--- src/rtl/isa_pkg.sv ---
// Shared ISA definitions for the fetch stage: word type, reset/halt/nop encodings
// and the fetch state encoding.
package isa_pkg;

  typedef logic [15:0] word_t;

  localparam word_t      RESET_PC  = 16'h0000;
  localparam logic [4:0] HALT_OPC  = 5'b00000;
  localparam word_t      NOP_INSTR = 16'h0800;

  typedef enum logic [1:0] {
    FETCH,
    HOLD,
    HALTED
  } fetch_state_t;

  function automatic logic is_halt(input word_t w, input logic [4:0] opc);
    return w[15:11] == opc;
  endfunction

endpackage

--- src/rtl/fetch_skid_buf.sv ---
// One-entry skid register holding {instr, pc_plus2} for a word accepted while
// decode is stalled. Clear wins over load.
module fetch_skid_buf
  import isa_pkg::*;
(
  input  logic        clk,
  input  logic        rst,
  input  logic        load,
  input  logic        clear,
  input  logic [31:0] din,
  output logic [31:0] dout,
  output logic        full
);

  always_ff @(posedge clk or posedge rst) begin
    if (rst) begin
      dout <= 32'h0000_0000;
      full <= 1'b0;
    end else if (clear) begin
      full <= 1'b0;
    end else if (load) begin
      dout <= din;
      full <= 1'b1;
    end
  end

endmodule

--- src/rtl/fetch_stage.sv ---
// Instruction-fetch stage: PC, imem handshake, IF/ID register, stall skid, redirect, HALT.
// Optional misaligned-PC detection is compiled in with FETCH_ALIGN_CHECK_EN.
module fetch_stage #(
  parameter isa_pkg::word_t RESET_PC  = isa_pkg::RESET_PC,
  parameter logic [4:0]     HALT_OPC  = isa_pkg::HALT_OPC,
  parameter isa_pkg::word_t NOP_INSTR = isa_pkg::NOP_INSTR
) (
  input  logic        clk,
  input  logic        rst,
  input  logic        stall,
  input  logic        redirect,
  input  logic [15:0] redirect_pc,
  output logic        imem_req,
  output logic [15:0] imem_addr,
  input  logic        imem_rdy,
  input  logic [15:0] imem_data,
  output logic [15:0] instr,
  output logic [15:0] pc_plus2,
  output logic        valid,
  output logic        halted,
  output logic        err
);
  import isa_pkg::*;

  fetch_state_t state, state_next;
  word_t        pc, pc_next;
  logic         misaligned;
  logic         accept;
  logic         halt_word;
  logic [31:0]  fetched;
  logic         skid_load, skid_clear, skid_full;
  logic [31:0]  skid_dout;

`ifdef FETCH_ALIGN_CHECK_EN
  assign misaligned = (state == FETCH) && pc[0];

  always_ff @(posedge clk or posedge rst) begin
    if (rst)             err <= 1'b0;
    else if (redirect)   err <= 1'b0;
    else if (misaligned) err <= 1'b1;
  end
`else
  assign misaligned = 1'b0;
  assign err        = 1'b0;
`endif

  assign imem_req  = (state == FETCH) && !misaligned;
  assign imem_addr = pc;
  assign accept    = imem_req && imem_rdy;
  assign halt_word = is_halt(imem_data, HALT_OPC);
  assign fetched   = {imem_data, pc + 16'd2};
  assign halted    = (state == HALTED);

  // A word accepted under stall parks in the skid; the skid drains once stall drops.
  assign skid_load  = !redirect && stall && accept;
  assign skid_clear = redirect || (!stall && skid_full);

  fetch_skid_buf u_skid (
    .clk   (clk),
    .rst   (rst),
    .load  (skid_load),
    .clear (skid_clear),
    .din   (fetched),
    .dout  (skid_dout),
    .full  (skid_full)
  );

  always_comb begin
    state_next = state;
    pc_next    = pc;
    if (redirect) begin
      state_next = FETCH;
      pc_next    = redirect_pc;
    end else if (accept) begin
      if (halt_word) begin
        state_next = HALTED;
      end else begin
        pc_next = pc + 16'd2;
        if (stall) state_next = HOLD;
      end
    end else if (misaligned) begin
      state_next = HALTED;
    end else if (state == HOLD && !stall) begin
      state_next = FETCH;
    end
  end

  always_ff @(posedge clk or posedge rst) begin
    if (rst) begin
      state <= FETCH;
      pc    <= RESET_PC;
    end else begin
      state <= state_next;
      pc    <= pc_next;
    end
  end

  // IF/ID register: redirect flushes, stall holds, otherwise skid first then fresh data.
  always_ff @(posedge clk or posedge rst) begin
    if (rst) begin
      instr    <= NOP_INSTR;
      pc_plus2 <= 16'h0000;
      valid    <= 1'b0;
    end else if (redirect) begin
      instr    <= NOP_INSTR;
      pc_plus2 <= 16'h0000;
      valid    <= 1'b0;
    end else if (!stall) begin
      if (skid_full) begin
        {instr, pc_plus2} <= skid_dout;
        valid             <= 1'b1;
      end else if (accept) begin
        {instr, pc_plus2} <= fetched;
        valid             <= 1'b1;
      end else begin
        instr    <= NOP_INSTR;
        pc_plus2 <= 16'h0000;
        valid    <= 1'b0;
      end
    end
  end

endmodule

--- config.mk ---
export PLATFORM = ihp-sg13g2
export DESIGN_NAME = fetch_stage
export DESIGN_NICKNAME = d
export VERILOG_FILES = /design/src/rtl/isa_pkg.sv /design/src/rtl/fetch_skid_buf.sv /design/src/rtl/fetch_stage.sv
export SDC_FILE = /design/constraint.sdc
export NUM_CORES = 1
export LEC_CHECK = 0
export ABC_CLOCK_PERIOD_IN_PS = 2200
export CORE_MARGIN = 20
export CORE_UTILIZATION = 25
export DETAILED_ROUTE_END_ITERATION = 12
export DONT_BUFFER_PORTS = 1
export PLACE_DENSITY = 0.41
export SETUP_SLACK_MARGIN = 0.2
export SYNTH_ARGS = -nofsm -noshare
export SYNTH_HDL_FRONTEND = slang
export SYNTH_SLANG_ARGS = --single-unit
--- constraint.sdc ---
create_clock -name clk -period 2.2 [get_ports clk]
set_clock_uncertainty 0.05 [all_clocks]
set_input_delay 0.11 -clock clk [delete_from_list [all_inputs] [get_ports clk]]
set_output_delay 0.11 -clock clk [all_outputs]
set_load 0.01 [all_outputs]
--- ihp-sg13g2_excerpts/config.mk ---
# Excerpt of ihp-sg13g2/config.mk
# A value set with ?= is a default, which the design's own settings replace.
export DONT_USE_CELLS += \
sg13g2_lgcp_1 \
sg13g2_sighold \
sg13g2_slgcp_1 \
sg13g2_dfrbp_2
export IO_PLACER_V ?= Metal2
export IO_PLACER_H ?= Metal3
export CORE_MARGIN ?= 17.5
export PLACE_DENSITY ?= 0.65
export MIN_ROUTING_LAYER    ?= Metal2
export MAX_ROUTING_LAYER    ?= Metal5
--- ihp-sg13g2_excerpts/tech.lef ---
# Excerpt of ihp-sg13g2/lef/sg13g2_tech.lef
LAYER Metal1
  TYPE ROUTING ;
  DIRECTION HORIZONTAL ;
  PITCH 0.42 ;
  WIDTH 0.16 ;
END Metal1
LAYER Metal2
  TYPE ROUTING ;
  DIRECTION VERTICAL ;
  PITCH 0.48 ;
  WIDTH 0.20 ;
END Metal2
LAYER Metal3
  TYPE ROUTING ;
  DIRECTION HORIZONTAL ;
  PITCH 0.42 ;
  WIDTH 0.20 ;
END Metal3
LAYER Metal4
  TYPE ROUTING ;
  DIRECTION VERTICAL ;
  PITCH 0.48 ;
  WIDTH 0.20 ;
END Metal4
LAYER Metal5
  TYPE ROUTING ;
  DIRECTION HORIZONTAL ;
  PITCH 0.42 ;
  WIDTH 0.20 ;
END Metal5
# Excerpt of ihp-sg13g2/lef/sg13g2_stdcell.lef
SITE CoreSite
  CLASS CORE ;
  SIZE 0.48 BY 3.78 ;
END CoreSite
--- ihp-sg13g2_excerpts/setRC.tcl ---
# Excerpt of ihp-sg13g2/setRC.tcl
# kohm/um and pF/um, for estimates until the routed wires are extracted.
set_layer_rc -layer Metal2 -resistance 2.53519E-03 -capacitance 1.69121E-04
set_layer_rc -layer Metal3 -resistance 1.54329E-03 -capacitance 1.82832E-04
set_layer_rc -layer Metal4 -resistance 6.31424E-04 -capacitance 1.66454E-04
set_layer_rc -layer Metal5 -resistance 6.84051E-04 -capacitance 8.57431E-05
set_wire_rc -signal -resistance 2.07259E-03 -capacitance 1.73072E-04
set_wire_rc -clock -resistance 2.48603E-03 -capacitance 1.44812E-04
--- ihp-sg13g2_excerpts/cells.lib ---
/* An excerpt, not the whole library; the values are those that the flow read. Cells: for some kinds
   of gate, the type with the most total area after synthesis of run 1. Some cells of the worst
   setup path after synthesis of run 1 are included. Delay tables are given for some arcs of that
   path, cut to the rows and columns near its slews and loads. Of an arc's conditions, only those
   that set its delay on the path are kept. Further tables are examples, with their first few index
   points only. Everything else is left out. */
/* ihp-sg13g2/lib/sg13g2_stdcell_typ_1p20V_25C.lib */
library (sg13g2_stdcell_typ_1p20V_25C) {
  delay_model : table_lookup;
  capacitive_load_unit (1,pf);
  leakage_power_unit : "1pW";
  time_unit : "1ns";
  voltage_unit : "1V";
  input_threshold_pct_fall : 50;
  input_threshold_pct_rise : 50;
  nom_temperature : 25;
  nom_voltage : 1.2;
  output_threshold_pct_fall : 50;
  output_threshold_pct_rise : 50;
  slew_lower_threshold_pct_fall : 20;
  slew_lower_threshold_pct_rise : 20;
  slew_upper_threshold_pct_fall : 80;
  slew_upper_threshold_pct_rise : 80;
  operating_conditions (sg13g2_stdcell_typ_1p20V_25C) {
    process : 1;
    temperature : 25;
    voltage : 1.2;
  }
  lu_table_template (TIMING_DELAY_7x7ds1) {
    variable_1 : input_net_transition;
    variable_2 : total_output_net_capacitance;
  }
  power_lut_template (passive_POWER_7x1ds1) {
    variable_1 : input_transition_time;
  }
  cell (sg13g2_dfrbpq_1) {
    area : 48.9888;
    cell_leakage_power : 510.516;
    pin (Q) {
      direction : "output";
      function : "IQ";
      timing () {
        related_pin : "CLK";
        timing_sense : non_unate;
        timing_type : rising_edge;
        cell_rise (TIMING_DELAY_7x7ds1) {
          index_1 ("0.0186, 0.0966, 0.174");
          index_2 ("0.001, 0.0234, 0.039");
          values ( \
            "0.156312, 0.221556, 0.264872", \
            "0.193883, 0.259702, 0.303134", \
            "0.219552, 0.28525, 0.328671" \
          );
        }
      }
    }
    pin (CLK) {
      direction : "input";
      capacitance : 0.00276968;
      rise_capacitance : 0.00296935;
      fall_capacitance : 0.00253673;
      internal_power () {
        rise_power (passive_POWER_7x1ds1) {
          index_1 ("0.0186, 0.0966, 0.174");
          values ( \
            "0.0110468, 0.0106605, 0.0106869" \
          );
        }
      }
    }
    pin (D) {
      direction : "input";
      capacitance : 0.00141962;
      rise_capacitance : 0.00140953;
      fall_capacitance : 0.00142972;
    }
    pin (RESET_B) {
      direction : "input";
      capacitance : 0.00508666;
      rise_capacitance : 0.00509659;
      fall_capacitance : 0.00507838;
    }
    ff (IQ,IQN) {
      clear : "RESET_B'";
      clocked_on : "CLK";
      next_state : "D";
    }
  }
  cell (sg13g2_mux2_1) {
    area : 18.144;
    cell_leakage_power : 246.339;
    pin (X) {
      direction : "output";
      function : "(!S*A0)+(S*A1)";
    }
    pin (A0) {
      direction : "input";
      capacitance : 0.00278055;
      rise_capacitance : 0.00282301;
      fall_capacitance : 0.00273808;
    }
    pin (A1) {
      direction : "input";
      capacitance : 0.00288461;
      rise_capacitance : 0.0029269;
      fall_capacitance : 0.00284232;
    }
    pin (S) {
      direction : "input";
      capacitance : 0.00505031;
      rise_capacitance : 0.00509659;
      fall_capacitance : 0.00500403;
    }
  }
  cell (sg13g2_o21ai_1) {
    area : 9.072;
    cell_leakage_power : 126.64;
    pin (Y) {
      direction : "output";
      function : "!((A1+A2)*B1)";
      timing () {
        related_pin : "A2";
        timing_sense : negative_unate;
        timing_type : combinational;
        cell_fall (TIMING_DELAY_7x7ds1) {
          index_1 ("0.0186, 0.0966, 0.174");
          index_2 ("0.001, 0.0234");
          values ( \
            "0.0393224, 0.133673", \
            "0.0625656, 0.168741", \
            "0.0752713, 0.197652" \
          );
        }
      }
    }
    pin (A1) {
      direction : "input";
      capacitance : 0.00337155;
      rise_capacitance : 0.00346418;
      fall_capacitance : 0.00327892;
    }
    pin (A2) {
      direction : "input";
      capacitance : 0.0033406;
      rise_capacitance : 0.00352754;
      fall_capacitance : 0.00315366;
    }
    pin (B1) {
      direction : "input";
      capacitance : 0.00320963;
      rise_capacitance : 0.00329962;
      fall_capacitance : 0.00311964;
    }
  }
  cell (sg13g2_or4_1) {
    area : 14.5152;
    pin (X) {
      direction : "output";
      function : "(A+B+C+D)";
      timing () {
        related_pin : "C";
        timing_sense : positive_unate;
        timing_type : combinational;
        cell_fall (TIMING_DELAY_7x7ds1) {
          index_1 ("0.174, 0.3294");
          index_2 ("0.001, 0.0234");
          values ( \
            "0.213231, 0.301363", \
            "0.247228, 0.338341" \
          );
        }
      }
    }
    pin (A) {
      direction : "input";
      capacitance : 0.00258785;
      rise_capacitance : 0.00260102;
      fall_capacitance : 0.00257468;
    }
    pin (B) {
      direction : "input";
      capacitance : 0.00249715;
      rise_capacitance : 0.00253225;
      fall_capacitance : 0.00246206;
    }
    pin (C) {
      direction : "input";
      capacitance : 0.00246439;
      rise_capacitance : 0.00251537;
      fall_capacitance : 0.00241342;
    }
    pin (D) {
      direction : "input";
      capacitance : 0.00238229;
      rise_capacitance : 0.00248657;
      fall_capacitance : 0.00227801;
    }
  }
  cell (sg13g2_xnor2_1) {
    area : 14.5152;
    pin (Y) {
      direction : "output";
      function : "!(A^B)";
      timing () {
        related_pin : "B";
        timing_sense : positive_unate;
        timing_type : combinational;
        when : "A";
        cell_rise (TIMING_DELAY_7x7ds1) {
          index_1 ("0.0186, 0.0966, 0.174");
          index_2 ("0.001, 0.0234");
          values ( \
            "0.0680719, 0.134896", \
            "0.100331, 0.168662", \
            "0.121679, 0.190904" \
          );
        }
      }
    }
    pin (A) {
      direction : "input";
      capacitance : 0.00562179;
      rise_capacitance : 0.00565498;
      fall_capacitance : 0.0055886;
    }
    pin (B) {
      direction : "input";
      capacitance : 0.00508831;
      rise_capacitance : 0.00510961;
      fall_capacitance : 0.00506701;
    }
  }
}
* Word-level counts from Yosys, hierarchy flattened
Cells that the tools add are included.
** Word-level totals
- Flip-flop bits (word level) :: 84
- Bits of input ports :: 37
- Output and inout bits :: 52
** Operators by class
- Add/subtract/negate cells :: 1
- Equality and inequality tests :: 5
- Muxes and demuxes :: 22
- Bitwise logic cells :: 1
- Reduce and logical (&&, ||, !) cells :: 16
** Operator list (number)
- two-way mux 16 bit :: 11
- adder 16 x 2 -> 16 bit (second input constant) :: 1
- two-way mux 2 bit :: 5
- two-way mux 1 bit :: 6
- AND reduction 2 bit :: 3
- logical AND 1 bit :: 5
- logical NOT 5 bit :: 1
- inequality test 4 x 3 -> 1 bit (second input constant) :: 1
- nonzero test 2 bit :: 2
- nonzero test 3 bit :: 1
- == test 2 x 1 -> 1 bit (second input constant) :: 1
- == test 2 bit (second input constant) :: 1
- logical NOT 1 bit :: 2
- logical NOT 2 bit :: 1
- inequality test 2 x 1 -> 1 bit (second input constant) :: 1
- inequality test 2 bit (second input constant) :: 1
- logical OR 1 bit :: 1
- inverter 1 bit :: 1

* Depth between registers and ports, before layout
Gate-level depths: netlist of run 1.
- Depth in word-level cells :: 6
- Gate-level depth with buffers :: 7

* Modules after synthesis
Synthesis of run 1 repeated with hierarchy kept, for this count alone.
** Unflattened totals
- Cell total of the unflattened synthesis :: 368
- Area total of the unflattened synthesis :: 7231.0 um^2
** By module, submodules not included
- fetch_stage :: instances 1, cells an instance 295, area each 4837.8 um^2, seq. area each 2498.4 um^2
- fetch_skid_buf :: instances 1, cells an instance 73, area each 2393.2 um^2, seq. area each 1616.6 um^2

* Worst setup path before layout of run 1
No wires, ideal clock.
- Kind :: reg2reg
- From :: register pc[5], in the netlist imem_addr[5]
- To :: register pc[14], in the netlist imem_addr[14]
- Setup time :: 0.126 ns
- Data arrival time :: 1.055 ns
- Path slack :: 0.969 ns
- Stages on the path, launching flop included :: 6
- Path buffers :: 0
- Clock period less this slack :: 1.231 ns
- Path through :: dfrbpq_1 nand3_1 or4_1 nor4_2 xnor2_1 o21ai_1
** On the way
- Longest elaborated chain between the ends :: 4
** RTL lines
- start: declaration :: line fetch_stage.sv:26 : word_t pc, pc_next;
- start signal: assignment :: line fetch_stage.sv:94 : pc <= pc_next;
- adder 16 x 2 -> 16 bit :: line fetch_stage.sv:78 : pc_next = pc + 16'd2;
- two-way mux 16 bit :: line fetch_stage.sv:75 : if (halt_word) begin
- two-way mux 16 bit :: line fetch_stage.sv:74 : end else if (accept) begin
- two-way mux 16 bit :: line fetch_stage.sv:71 : if (redirect) begin
No other way between the ends. The select of a mux whose other input is x is not followed.
A chain may end at the register's enable or synchronous reset.

* Worst setup path after layout of run 1
- From :: register pc[5], in the netlist imem_addr[5]
- To :: register pc[12], in the netlist imem_addr[12]
The elaborated chain is that of the path after synthesis.

* The excerpt's cells in the synthesized netlist of run 1
** Instances and area
- dfrbpq_1 :: number 84, total area 4115.1 um^2
- o21ai_1 :: number 53, total area 480.8 um^2
- mux2_1 :: number 24, total area 435.5 um^2
- xnor2_1 :: number 17, total area 246.8 um^2
- or4_1 :: number 2, total area 29.0 um^2
- types not in the excerpt (19) :: number 187, total area 1709.8 um^2
- total :: number 367, total area 7016.9 um^2

* Cell delays on the worst setup path before layout of run 1
No wires, ideal clock.
** Launch
- Kind :: reg2reg
- Launch clock arrival :: 0.0000 ns
** Arc by arc
- dfrbpq_1 :: timing arc CLK -> Q, edges rise -> rise, input transition 0.0000 ns, load 0.0275 pF, cell delay 0.2238 ns, output arrival 0.2238 ns
- nand3_1 :: timing arc B -> Y, edges rise -> fall, input transition 0.1196 ns, load 0.0200 pF, cell delay 0.2098 ns, output arrival 0.4337 ns
- or4_1 :: timing arc C -> X, edges fall -> fall, input transition 0.1919 ns, load 0.0200 pF, cell delay 0.2920 ns, output arrival 0.7257 ns
- nor4_2 :: timing arc B -> Y, edges fall -> rise, input transition 0.0974 ns, load 0.0051 pF, cell delay 0.1567 ns, output arrival 0.8824 ns
- xnor2_1 :: timing arc B -> Y, edges rise -> rise, input transition 0.1189 ns, load 0.0035 pF, cell delay 0.1142 ns, output arrival 0.9967 ns
- o21ai_1 :: timing arc A2 -> Y, edges rise -> fall, input transition 0.0755 ns, load 0.0014 pF, cell delay 0.0583 ns, output arrival 1.0549 ns
** End of the path
- Data arrival time :: 1.0549 ns
- Data required time :: 2.0237 ns
- Path slack :: 0.9687 ns

==> results of run 1 <==
==> flip-flops by register name, indices dropped and copies added (netlist names) <==
| name | flops |
|---|---|
| imem_addr | 16 |
| pc_plus2 | 16 |
| instr | 16 |
| state | 2 |
| valid | 1 |
| u_skid.dout | 32 |
| u_skid.full | 1 |
==> layer usage <==
metal | up-vias | routed length [um] | part of all wire, %
Metal1 | 1538 | - | -
Metal2 | 1353 | 8290 | 52
Metal3 | 6 | 7646 | 48
Metal4 | 0 | 20 | 0.13
Metal5 | - | 0 | 0
==> power groups by stage <==
stage          Combinational, mW  Clock, mW  Sequential (mW)
2_1_floorplan              0.197          0             2.42
5_1_grt                    0.346       1.71             2.45
4_1_cts                    0.308       1.64             2.44
3_3_place_gp               0.243          0             2.45
6_report                   0.309       1.61             2.43
3_5_place_dp               0.241          0             2.46
==> logic make-up after synthesis <==
family	synth area share, %
muxes	6.206
other	0.1034
AOI/OAI and AO/OA	12.29
DFF	58.64
xor gates and xnor gates	5.999
buffers and inverters	3.155
and+or+nand+nor	13.60
==> how the worst min path moves through the flow <==
| stage | start | to | slack (ns) |
|---|---|---|---|
| global route | rst | u_skid.dout[11] | 0.04 |
| floorplan | redirect_pc[9] | imem_addr[9] | 0.16 |
| CTS | redirect | pc_plus2[9] | 0.02 |
| global placement | redirect_pc[11] | imem_addr[11] | 0.16 |
| detailed placement | redirect_pc[12] | imem_addr[12] | 0.16 |
| finish | redirect | pc_plus2[9] | 0.006 |
==> what timing repair did <==
| item | in CTS | in global routing |
|---|---|---|
| hold buffers | 46 | 0 |
| setup buffers | 0 | 3 |
| endpoints found under the hold margin | 53 | 0 |
| endpoints found under the setup margin | 0 | 1 |
==> per-stage QoR <==
step	cells	utilization (%)	worst slack [ns]	area, um2
5_1_grt	461	32.12	0.2905	8720
3_3_place_gp	378	26.11	0.6556	7089
2_1_floorplan	367	-	0.3775	7018
4_1_cts	453	31.88	0.3224	8655
3_5_place_dp	378	26.11	0.6240	7089
6_report	461	32.12	0.4289	8720
==> cell type report <==
cell class	count	area share (%)
flip-flops and latches	84	47.19
inverters	7	0.4370
repair buffers	89	12.28
clock inverters	12	0.7491
multi-input cells	251	30.67
clock buffers	17	8.593
tie cells	1	0.08323
==> layout by cell type (no fill, tap or decap) <==
master	netlist	routed
a21oi_1	5	5
a22oi_1	31	31
nor4_2	4	4
nand2_1	54	54
or2_1	2	2
inv_1	7	19
nor3_1	14	14
nand2b_1	2	2
and2_1	2	2
nor2_1	10	10
o21ai_1	53	53
dlygate4sd3_1	0	46
buf_4	0	1
nand3_1	6	6
nand2_2	1	1
tielo	1	1
or4_1	2	2
buf_1	19	42
buf_16	0	16
buf_8	0	1
nand4_1	6	6
mux2_1	24	24
nor3_2	1	1
xor2_1	12	12
nor2b_1	5	5
dfrbpq_1	84	84
xnor2_1	17	17
==> worst reg2reg max path, stage by stage (launching register included) <==
cell and delay (ns):
dfrbpq_1 0.27, nand3_1 0.29, nor4_2 0.25, nand4_1 0.18, xor2_1 0.13, o21ai_1 0.09
dlygate4sd3_1 0.38
==> flow_metrics.env, run 1 <==
export IMPL_drt_iter0_markers=101
export IMPL_via_per_inst=6.284
export IMPL_rr_startpoint="imem_addr[5]"
export IMPL_worst_path_max_delay_cell="dlygate4sd3_1"
export IMPL_synth_top_cell_area_share_pct=58.64
export IMPL_required_ns=2.33
export IMPL_path_depth=6
export IMPL_status="finished, violations left"
export IMPL_dieArea_um2=43080
export IMPL_yosysWarnings=1
export IMPL_drive_above_1_share_pct=5.206
export IMPL_busiest_layer="Metal2"
export IMPL_clkPwrFrac_pct=37.0
export IMPL_holdWs_ns=0.006440
export IMPL_fill_cells=1750
export IMPL_portBuffers=0
export IMPL_min_period_over_period_pct=80.50
export IMPL_hold_path_depth=3
export IMPL_synth_ff_type="dfrbpq_1"
export IMPL_min_path_type="input pin to register"
export IMPL_multi_input_area_um2=2674
export IMPL_grtUsageTotal_pct=5.109
export IMPL_avgSynthCellArea_um2=19.12
export IMPL_routedWlPerCell_um=34.61
export IMPL_cp_top_family="simple AND/OR/NAND/NOR gates"
export IMPL_clockRootBuffer="buf_8"
export IMPL_worstPathArrival_ns=1.90
export IMPL_syn_to_final_growth_pct=24.25
export IMPL_remaining_drc_errors=0
export IMPL_start_util_pct=25.85
export IMPL_die_y_um=207.6
export IMPL_cts_max_level=4
export IMPL_max_slew_margin_pct=78.90
export IMPL_synth_seq_cells=84
export IMPL_ys_seq_area_share_pct=58.64
export IMPL_ff_latch_area_um2=4115
export IMPL_period_needed_ns=1.771
export IMPL_cpPeakStageDelay_ns=0.38
export IMPL_die_w_um=207.6
export IMPL_synth_most_common_cell="dfrbpq_1"
export IMPL_seqPwrFrac_pct=55.9
export IMPL_antenna_found_initial=0
export IMPL_worstReg2RegEnd="imem_addr[12]"
export IMPL_dpl_hpwl_mm=11.69
export IMPL_cts_sinks=84
export IMPL_synthTopCellsByArea="dfrbpq_1, o21ai_1, mux2_1"
export IMPL_setup_tns_ns=0
export IMPL_dr_total_vias=2897
export IMPL_finalWirelength_mm=15.96
export IMPL_switchingPower_mw=0.7605
export IMPL_hold_viol_final=0
export IMPL_cts_tree="built"
export IMPL_p_int_mw=3.589
export IMPL_p_leak_nw=1211
export IMPL_grt_pass1_wl_mm=23.62
export IMPL_fmax_mhz=564.6
export IMPL_clkTransAtPathRegs_ns=0.03
export IMPL_rsz0062_at_grt="false"
export IMPL_grt_util_metal4_pct=0
export IMPL_p_per_area_nw_per_um2=499.0
export IMPL_ios=89
export IMPL_swShare_pct=17.48
export IMPL_critPathCapture="imem_addr[12]"
export IMPL_drtAntennaViolNets=0
export IMPL_n_antenna_cell=0
export IMPL_worstSetupPathType="register to register"
export IMPL_failed_checks="fanout limit"
export IMPL_power_total_mw=4.351
export IMPL_maxSlewViolCount=0
export IMPL_use_metal3_pct=8.788
export IMPL_metal2_usage_pct=11.96
export IMPL_grt_pass1_vias=3300
export IMPL_grt_overflow=0
export IMPL_clk_latency_ns=0.30
export IMPL_tightest_slew_ns=0.5290
export IMPL_syn_inst=367
export IMPL_synth_common_cells="dfrbpq_1, nand2_1, o21ai_1"
export IMPL_dr_pass1_iters=4
export IMPL_combPwrFrac_pct=7.1
export IMPL_grt_start_max_net_pins=29
export IMPL_gp_congestion=0.5112
export IMPL_crit_path_cell_trace="nand3_1, nor4_2, nand4_1, xor2_1, o21ai_1, dlygate4sd3_1"
export IMPL_core_um2=27150
export IMPL_cts_max_path_buffers=2
export IMPL_cap_violations=0
export IMPL_drv_fanout=1
export IMPL_numCtsBuffers=17
export IMPL_rr_worst_depth=6
export IMPL_worst_path_buf_inv=1
export IMPL_ff2ff_setup_slack_ns=0.43
export IMPL_cts_repair_resized=0
export IMPL_critPathLaunchType="register"
export IMPL_synth_area_um2=7018
export IMPL_setup_violations=0
export IMPL_crit_start="imem_addr[5]"
export IMPL_cp_max_fo=5
export IMPL_synth_top_cell_by_area="dfrbpq_1"
export IMPL_synth_nets=404
export IMPL_nets=488
export IMPL_rows=43
export IMPL_vdd_ir_drop_max_v=0.003976
export IMPL_taps=0
export IMPL_yosysUniqueCellTypes=24
export IMPL_end_kind="register"
Note: power is estimated with default switching activity, not from simulation.
==> inputs of run 2 (changes only) <==
Settings changed: ABC_CLOCK_PERIOD_IN_PS 2200 to 1500, PLACE_DENSITY 0.41 to 0.42.
Clock period 2.2 ns to 1.5 ns, I/O delays scaled along.
==> run 2 against run 1 <==
Compared with the run above:
- the flow finishes with violations (hold timing, fanout limit)
- first-iteration DRC count decreased by 2.0%
- wire length decreased by 0.63%
- via count increased by 2.1%
- register-to-register slack got worse by 0.16 ns
- critical path type unchanged
- sequential cell count unchanged
- final cell count increased by 6.1%
- critical path depth unchanged
- setup slack got worse by 0.16 ns
- worst hold slack got worse by 0.22 ns
- core utilization increased by 1.2 points
- total power increased by 47%
- sequential power increased by 45%
==> flow_metrics.env, run 2 (synthesis gave the netlist of run 1 again) <==
export IMPL_status="finished, violations left"
export IMPL_failed_checks="hold timing, fanout limit"
export IMPL_cts_max_path_buffers=2
export IMPL_grt_pass1_wl_mm=23.68
export IMPL_grtUsageTotal_pct=5.141
export IMPL_swShare_pct=17.43
export IMPL_dpl_hpwl_mm=11.89
export IMPL_finalWirelength_mm=15.86
export IMPL_fin_ws_ns=0.2700
export IMPL_die_w_um=207.6
export IMPL_vdd_ir_drop_max_v=0.01149
export IMPL_clockRootBuffer="buf_8"
export IMPL_p_int_mw=5.291
export IMPL_cpMostUsedCell="nor3_1"
export IMPL_worstPathArrival_ns=1.37
export IMPL_setup_tns_ns=0
export IMPL_grt_pass1_vias=3202
export IMPL_die_y_um=207.6
export IMPL_clkTransAtPathRegs_ns=0.03
export IMPL_maxSlewViolCount=0
export IMPL_cts_max_level=4
export IMPL_numCtsBuffers=17
export IMPL_antenna_found_initial=0
export IMPL_dr_pass1_iters=4
export IMPL_cpPeakStageDelay_ns=0.39
export IMPL_required_ns=1.64
export IMPL_fill_cells=1746
export IMPL_cts_sinks=84
export IMPL_route_metal3_wl_mm=7.375
export IMPL_remaining_drc_errors=0
export IMPL_cp_max_fo=5
export IMPL_end_kind="register"
export IMPL_largest_register_ff_count=32
export IMPL_hold_viol_final=18
export IMPL_grt_start_max_net_pins=41
export IMPL_switchingPower_mw=1.117
export IMPL_final_common_cell="dfrbpq_1"
export IMPL_setup_violations=0
export IMPL_rows=43
export IMPL_holdWs_ns=-0.2133
export IMPL_drive_above_1_share_pct=8.384
export IMPL_clk_latency_ns=0.30
export IMPL_max_slew_margin_pct=83.64
export IMPL_p_leak_nw=1194
export IMPL_min_path_type="input pin to register"
export IMPL_via_per_inst=6.051
export IMPL_drtAntennaViolNets=0
export IMPL_dr_total_vias=2959
export IMPL_critPathLaunchType="register"
export IMPL_gp_congestion=0.5133
export IMPL_final_cell_mix="dfrbpq_1, dlygate4sd3_1, o21ai_1"
export IMPL_topRoutingLayerUsed="Metal4"
export IMPL_combPwrFrac_pct=7.9
export IMPL_start_util_pct=25.85
export IMPL_core_um2=27150
export IMPL_cts_tree="built"
export IMPL_portBuffers=0
export IMPL_n_antenna_cell=0
export IMPL_worst_path_max_delay_cell="dlygate4sd3_1"
export IMPL_dpl_worst_slack_ns=0.1505
export IMPL_nets=516
export IMPL_min_period_over_period_pct=82.00
export IMPL_cap_violations=0
export IMPL_drv_fanout=1
export IMPL_clkPwrFrac_pct=37.0
export IMPL_taps=0
export IMPL_fmax_mhz=813.0
export IMPL_tightest_slew_ns=0.4102
export IMPL_ff_latch_area_um2=4115
export IMPL_multi_input_area_um2=2693
export IMPL_syn_to_final_growth_pct=29.03
export IMPL_regMostFlops="u_skid.dout"
export IMPL_routedWlPerCell_um=32.43
export IMPL_crit_path_cell_trace="nor2_1, nand2_2, nor3_1, nor3_1, nor3_1, dlygate4sd3_1"
export IMPL_drt_metal2_wl_mm=8.408
export IMPL_rsz0062_at_grt="true"
export IMPL_period_needed_ns=1.230
export IMPL_dieArea_um2=43080
export IMPL_grt_overflow=0
export IMPL_p_per_area_nw_per_um2=707.7
export IMPL_drt_iter0_markers=99
export IMPL_ios=89
export IMPL_metal4_length_um=73
export IMPL_worstSetupPathType="register to register"
export IMPL_seqPwrFrac_pct=55.1
export IMPL_ff2ff_setup_slack_ns=0.27
export IMPL_hold_buffers=54
==> run 2: changes by cell type in the layout (fill, tap and decap cells not counted), moves of 2 or more <==
cell	previous run	this run
buf_1	42	51
buf_2	0	9
dlygate4sd3_1	46	54
nand2_1	54	51
nand2_2	1	4
nor2_1	10	8
nor2_2	0	2
==> run 2: metal layers <==
| layer | vias up | GRT usage [%] |
|---|---|---|
| Metal1 | 1594 | - |
| Metal2 | 1360 | 12.37 |
| Metal3 | 5 | 8.585 |
| Metal4 | 0 | 0 |
| Metal5 | - | 0 |
==> run 2: metrics by stage <==
step	cell area [um2]	std cells	utilization, %	total power [mW]
2_1_floorplan	7020	367	-	3.831
3_3_place_gp	7252	397	26.71	3.967
3_5_place_dp	7252	397	26.71	3.973
4_1_cts	8983	483	33.09	6.478
5_1_grt	9056	489	33.35	6.646
6_report	9056	489	33.35	6.409
==> run 2: timing repair <==
item                       in CTS  in global routing
hold endpoints to repair       56                 17
setup endpoints to repair      14                 38
setup buffers                   3                  6
pin swaps                       2                  5
gates resized for setup         1                  7
==> run 2: area by class of cell <==
class	count	area share [%]
clock buffers	17	8.275
clock inverters	12	0.7213
inverters	7	0.4408
multi-input cells	251	29.73
flip-flops and latches	84	45.44
tie cells	1	0.08014
repair buffers	117	15.31
==> run 2: critical path: cells and delay by family, from the launching register on <==
kind                   cells  cell delay (ns)
and+or+nand+nor            5             0.48
buffers and inverters      1             0.39
DFF                        1             0.20
==> run 2: final timing paths <==
kind | startpoint | end | cells after the start
min in group asynchronous | rst | u_skid.dout[18] | 2
worst max-delay path | state[1] | instr[11] | 6
worst max register to register | state[1] | instr[11] | 6
worst min-delay path | redirect | valid | 1
max in group asynchronous | rst | imem_addr[6] | 4
worst min register to register | u_skid.dout[14] | u_skid.dout[14] | 2
==> run 2: power groups by stage <==
stage / sequential, mW / clock, mW / combinational [mW]
finish: 3.53 / 2.37 / 0.509
global route: 3.56 / 2.52 / 0.569
CTS: 3.54 / 2.43 / 0.510
detailed placement: 3.56 / 0 / 0.410
global placement: 3.56 / 0 / 0.405
floorplan: 3.54 / 0 / 0.289
==> inputs of run 3 (changes only) <==
Settings changed: ABC_AREA from default to 1, ABC_CLOCK_PERIOD_IN_PS 1500 to 1200, PLACE_DENSITY 0.42 to 0.41.
Clock period 1.5 ns to 1.2 ns, I/O delays scaled along.
==> run 3 against run 2 <==
Compared with the run above:
- the flow finishes with violations (fanout limit, setup timing)
- global-route usage increased by 0.37 points
- setup slack worse by 0.58 ns
- critical path depth grew 3
- count of clock-buffer cells in the layout is 3 higher
- area after synthesis down 3.1%
- die area is 2.5% lower
==> flow_metrics.env, run 3 <==
export IMPL_status="finished, violations left"
export IMPL_failed_checks="fanout limit, setup timing"
export IMPL_grt_start_max_net_pins=18
export IMPL_cap_violations=0
export IMPL_grt_pass1_wl_mm=25.45
export IMPL_fmax_mhz=662.9
export IMPL_yosysUniqueCellTypes=22
export IMPL_nets=575
export IMPL_min_period_over_period_pct=125.7
export IMPL_antenna_found_initial=0
export IMPL_min_path_type="input pin to register"
export IMPL_grtUsageTotal_pct=5.513
export IMPL_cpPeakStageDelay_ns=0.20
export IMPL_cts_max_path_buffers=2
export IMPL_yosysWarnings=1
export IMPL_numCtsBuffers=17
export IMPL_maxSlewViolCount=0
export IMPL_holdWs_ns=0.03940
export IMPL_worstReg2RegEnd="pc_plus2[14]"
export IMPL_fin_area_um2=9829
export IMPL_rsz0062_at_grt="true"
export IMPL_combPwrFrac_pct=11.4
export IMPL_tightest_slew_ns=0.2460
export IMPL_drv_fanout=1
export IMPL_die_w_um=205.0
export IMPL_end_kind="register"
export IMPL_finalWirelength_mm=16.99
export IMPL_dpl_hpwl_mm=12.28
export IMPL_p_per_area_nw_per_um2=871.0
export IMPL_fin_ws_ns=-0.3085
export IMPL_drtAntennaViolNets=0
export IMPL_place_inst=431
export IMPL_synth_top_cell_by_area="dfrbpq_1"
export IMPL_core_um2=26140
export IMPL_rows=42
export IMPL_hold_viol_final=0
export IMPL_cp_top_family="simple AND/OR/NAND/NOR gates"
export IMPL_final_cells=551
export IMPL_dr_pass1_iters=4
export IMPL_largest_register_ff_count=32
export IMPL_cp_max_fo=4
export IMPL_critPathLaunchType="register"
export IMPL_cts_max_level=4
export IMPL_portBuffers=0
export IMPL_remaining_drc_errors=0
export IMPL_p_int_mw=6.927
export IMPL_avgSynthCellArea_um2=17.85
export IMPL_vdd_ir_drop_max_v=0.01096
export IMPL_p_leak_nw=1099
export IMPL_routedWlPerCell_um=30.83
export IMPL_metal4_length_um=170
export IMPL_via_per_inst=5.955
export IMPL_hold_path_depth=6
export IMPL_synth_ff_type="dfrbpq_1"
export IMPL_rr_startpoint="imem_addr[2]"
export IMPL_clk_latency_ns=0.30
export IMPL_period_needed_ns=1.509
export IMPL_finish_utilization_pct=37.60
export IMPL_hold_end="state[0]"
export IMPL_ys_seq_area_share_pct=60.51
export IMPL_setup_violations=21
export IMPL_cts_tree="built"
export IMPL_min_from="redirect"
export IMPL_seqPwrFrac_pct=53.4
export IMPL_clockRootBuffer="buf_8"
export IMPL_swShare_pct=19.07
export IMPL_place_area_um2=7395
export IMPL_grt_pass1_vias=3513
export IMPL_ff2ff_setup_slack_ns=-0.31
export IMPL_power_total_mw=8.560
export IMPL_grt_overflow=0
export IMPL_taps=0
export IMPL_ios=89
export IMPL_n_antenna_cell=0
export IMPL_rr_worst_depth=9
export IMPL_drt_iter0_markers=99
export IMPL_max_slew_margin_pct=90.19
export IMPL_dieArea_um2=42000
export IMPL_required_ns=1.33
export IMPL_syn_inst=381
export IMPL_switchingPower_mw=1.633
export IMPL_worst_path_buf_inv=0
export IMPL_route_metal3_wl_mm=8.060
export IMPL_drt_metal2_wl_mm=8.754
export IMPL_gp_congestion=0.5185
export IMPL_clkTransAtPathRegs_ns=0.03
export IMPL_synth_most_common_cell="dfrbpq_1"
export IMPL_drive_above_1_share_pct=23.96
export IMPL_worstSetupPathType="register to register"
export IMPL_synth_nets=418
export IMPL_cts_sinks=84
export IMPL_path_depth=9
export IMPL_synth_common_cells="dfrbpq_1, o21ai_1, a22oi_1"
export IMPL_synth_top_cell_area_share_pct=60.51
export IMPL_clkPwrFrac_pct=35.2
export IMPL_final_cell_mix="dfrbpq_1, buf_1, o21ai_1"
export IMPL_crit_path_cell_trace="nand2_2, nor3_2, nand4_1, nor3_2, nand3_1, nor3_2, xor2_1, nand2_1, a21oi_1"
export IMPL_die_y_um=205.0
export IMPL_start_util_pct=26.02
export IMPL_final_common_cell="dfrbpq_1"
export IMPL_synth_seq_cells=84
export IMPL_regMostFlops="u_skid.dout"
export IMPL_synth_area_um2=6802
export IMPL_dr_total_vias=3281
export IMPL_synthTopCellsByArea="dfrbpq_1, a22oi_1, o21ai_1"
export IMPL_syn_to_final_growth_pct=44.49
export IMPL_cpMostUsedCell="nor3_2"
export IMPL_worst_path_max_delay_cell="xor2_1"
export IMPL_worstPathArrival_ns=1.64
==> run 3: changes by cell type in the layout (fill, tap and decap cells not counted), sizes merged, moves of 11 or more <==
cell	change
inv	+30
nor2	+25
dlygate4sd3	-22
buf	+64
nor3	-11
a22oi	+11
a21oi	+20
xnor2	-12
nand2	-13
==> run 3: how the worst max path moves through the flow <==
stage | slack [ns] | end | start
after floorplan | -0.34 | imem_addr[14] | imem_addr[1]
after detailed placement | -0.29 | pc_plus2[13] | imem_addr[4]
after global routing | -0.41 | imem_addr[12] | imem_addr[2]
final | -0.31 | pc_plus2[14] | imem_addr[2]
after global placement | -0.21 | imem_addr[14] | imem_addr[2]
after CTS | -0.30 | imem_addr[14] | imem_addr[2]
==> run 3: area by class of cell <==
type	instances	area, um2
Timing Repair Buffer	162	2139
Clock inverter	12	65.32
Tie cell	1	7.258
Inverter	37	241.3
Clock buffer	20	771.1
Sequential cell	84	4126
Multi-Input combinational cell	235	2478
Fill cell	1639	16310
==> run 3: cell families (layout without fill, tap and decap cells) <==
logic type / count (synthesis) / in the layout / share of synthesized area, %
buffers and inverters: 61 / 231 / 5.523
other: 1 / 1 / 0.1067
xor gates and xnor gates: 9 / 9 / 1.921
AOI/OAI and AO/OA: 117 / 117 / 16.89
and+or+nand+nor: 93 / 93 / 10.78
muxes: 16 / 16 / 4.269
DFF: 84 / 84 / 60.51
==> run 3: per-stage QoR <==
step	setup TNS [ns]	setup WS (ns)
finish	-5.708	-0.3085
global route	-7.956	-0.4122
CTS	-9.057	-0.2997
detailed placement	-3.526	-0.2902
global placement	-2.338	-0.2097
floorplan	-3.629	-0.3360
==> run 3: repair_timing <==
action,CTS,global route
pin swaps,13,20
hold buffers,38,0
hold endpoints to repair,55,0
setup buffers,31,17
setup endpoints to repair,78,84
gates resized for setup,52,58
cloned,0,0
==> run 3: tightest hold or removal path, stage by stage <==
cell     delay, ns
nor2_2        0.02
inv_2         0.05
nor2_2        0.05
inv_4         0.04
buf_1         0.07
o21ai_1       0.06
==> run 3: metal layers <==
| metal | track usage [%] | part of all wire, % |
|---|---|---|
| Metal2 | 12.75 | 52 |
| Metal3 | 9.622 | 47 |
| Metal4 | 0 | 1.0 |
| Metal5 | 0 | 0 |
==> run 3: power by group through the flow <==
stage	clock network [mW]	logic (mW)	registers (mW)
floorplan	0	0.443	4.56
global placement	0	0.687	4.60
detailed placement	0	0.691	4.60
CTS	3.07	0.906	4.58
global route	3.19	1.08	4.61
finish	3.01	0.976	4.57
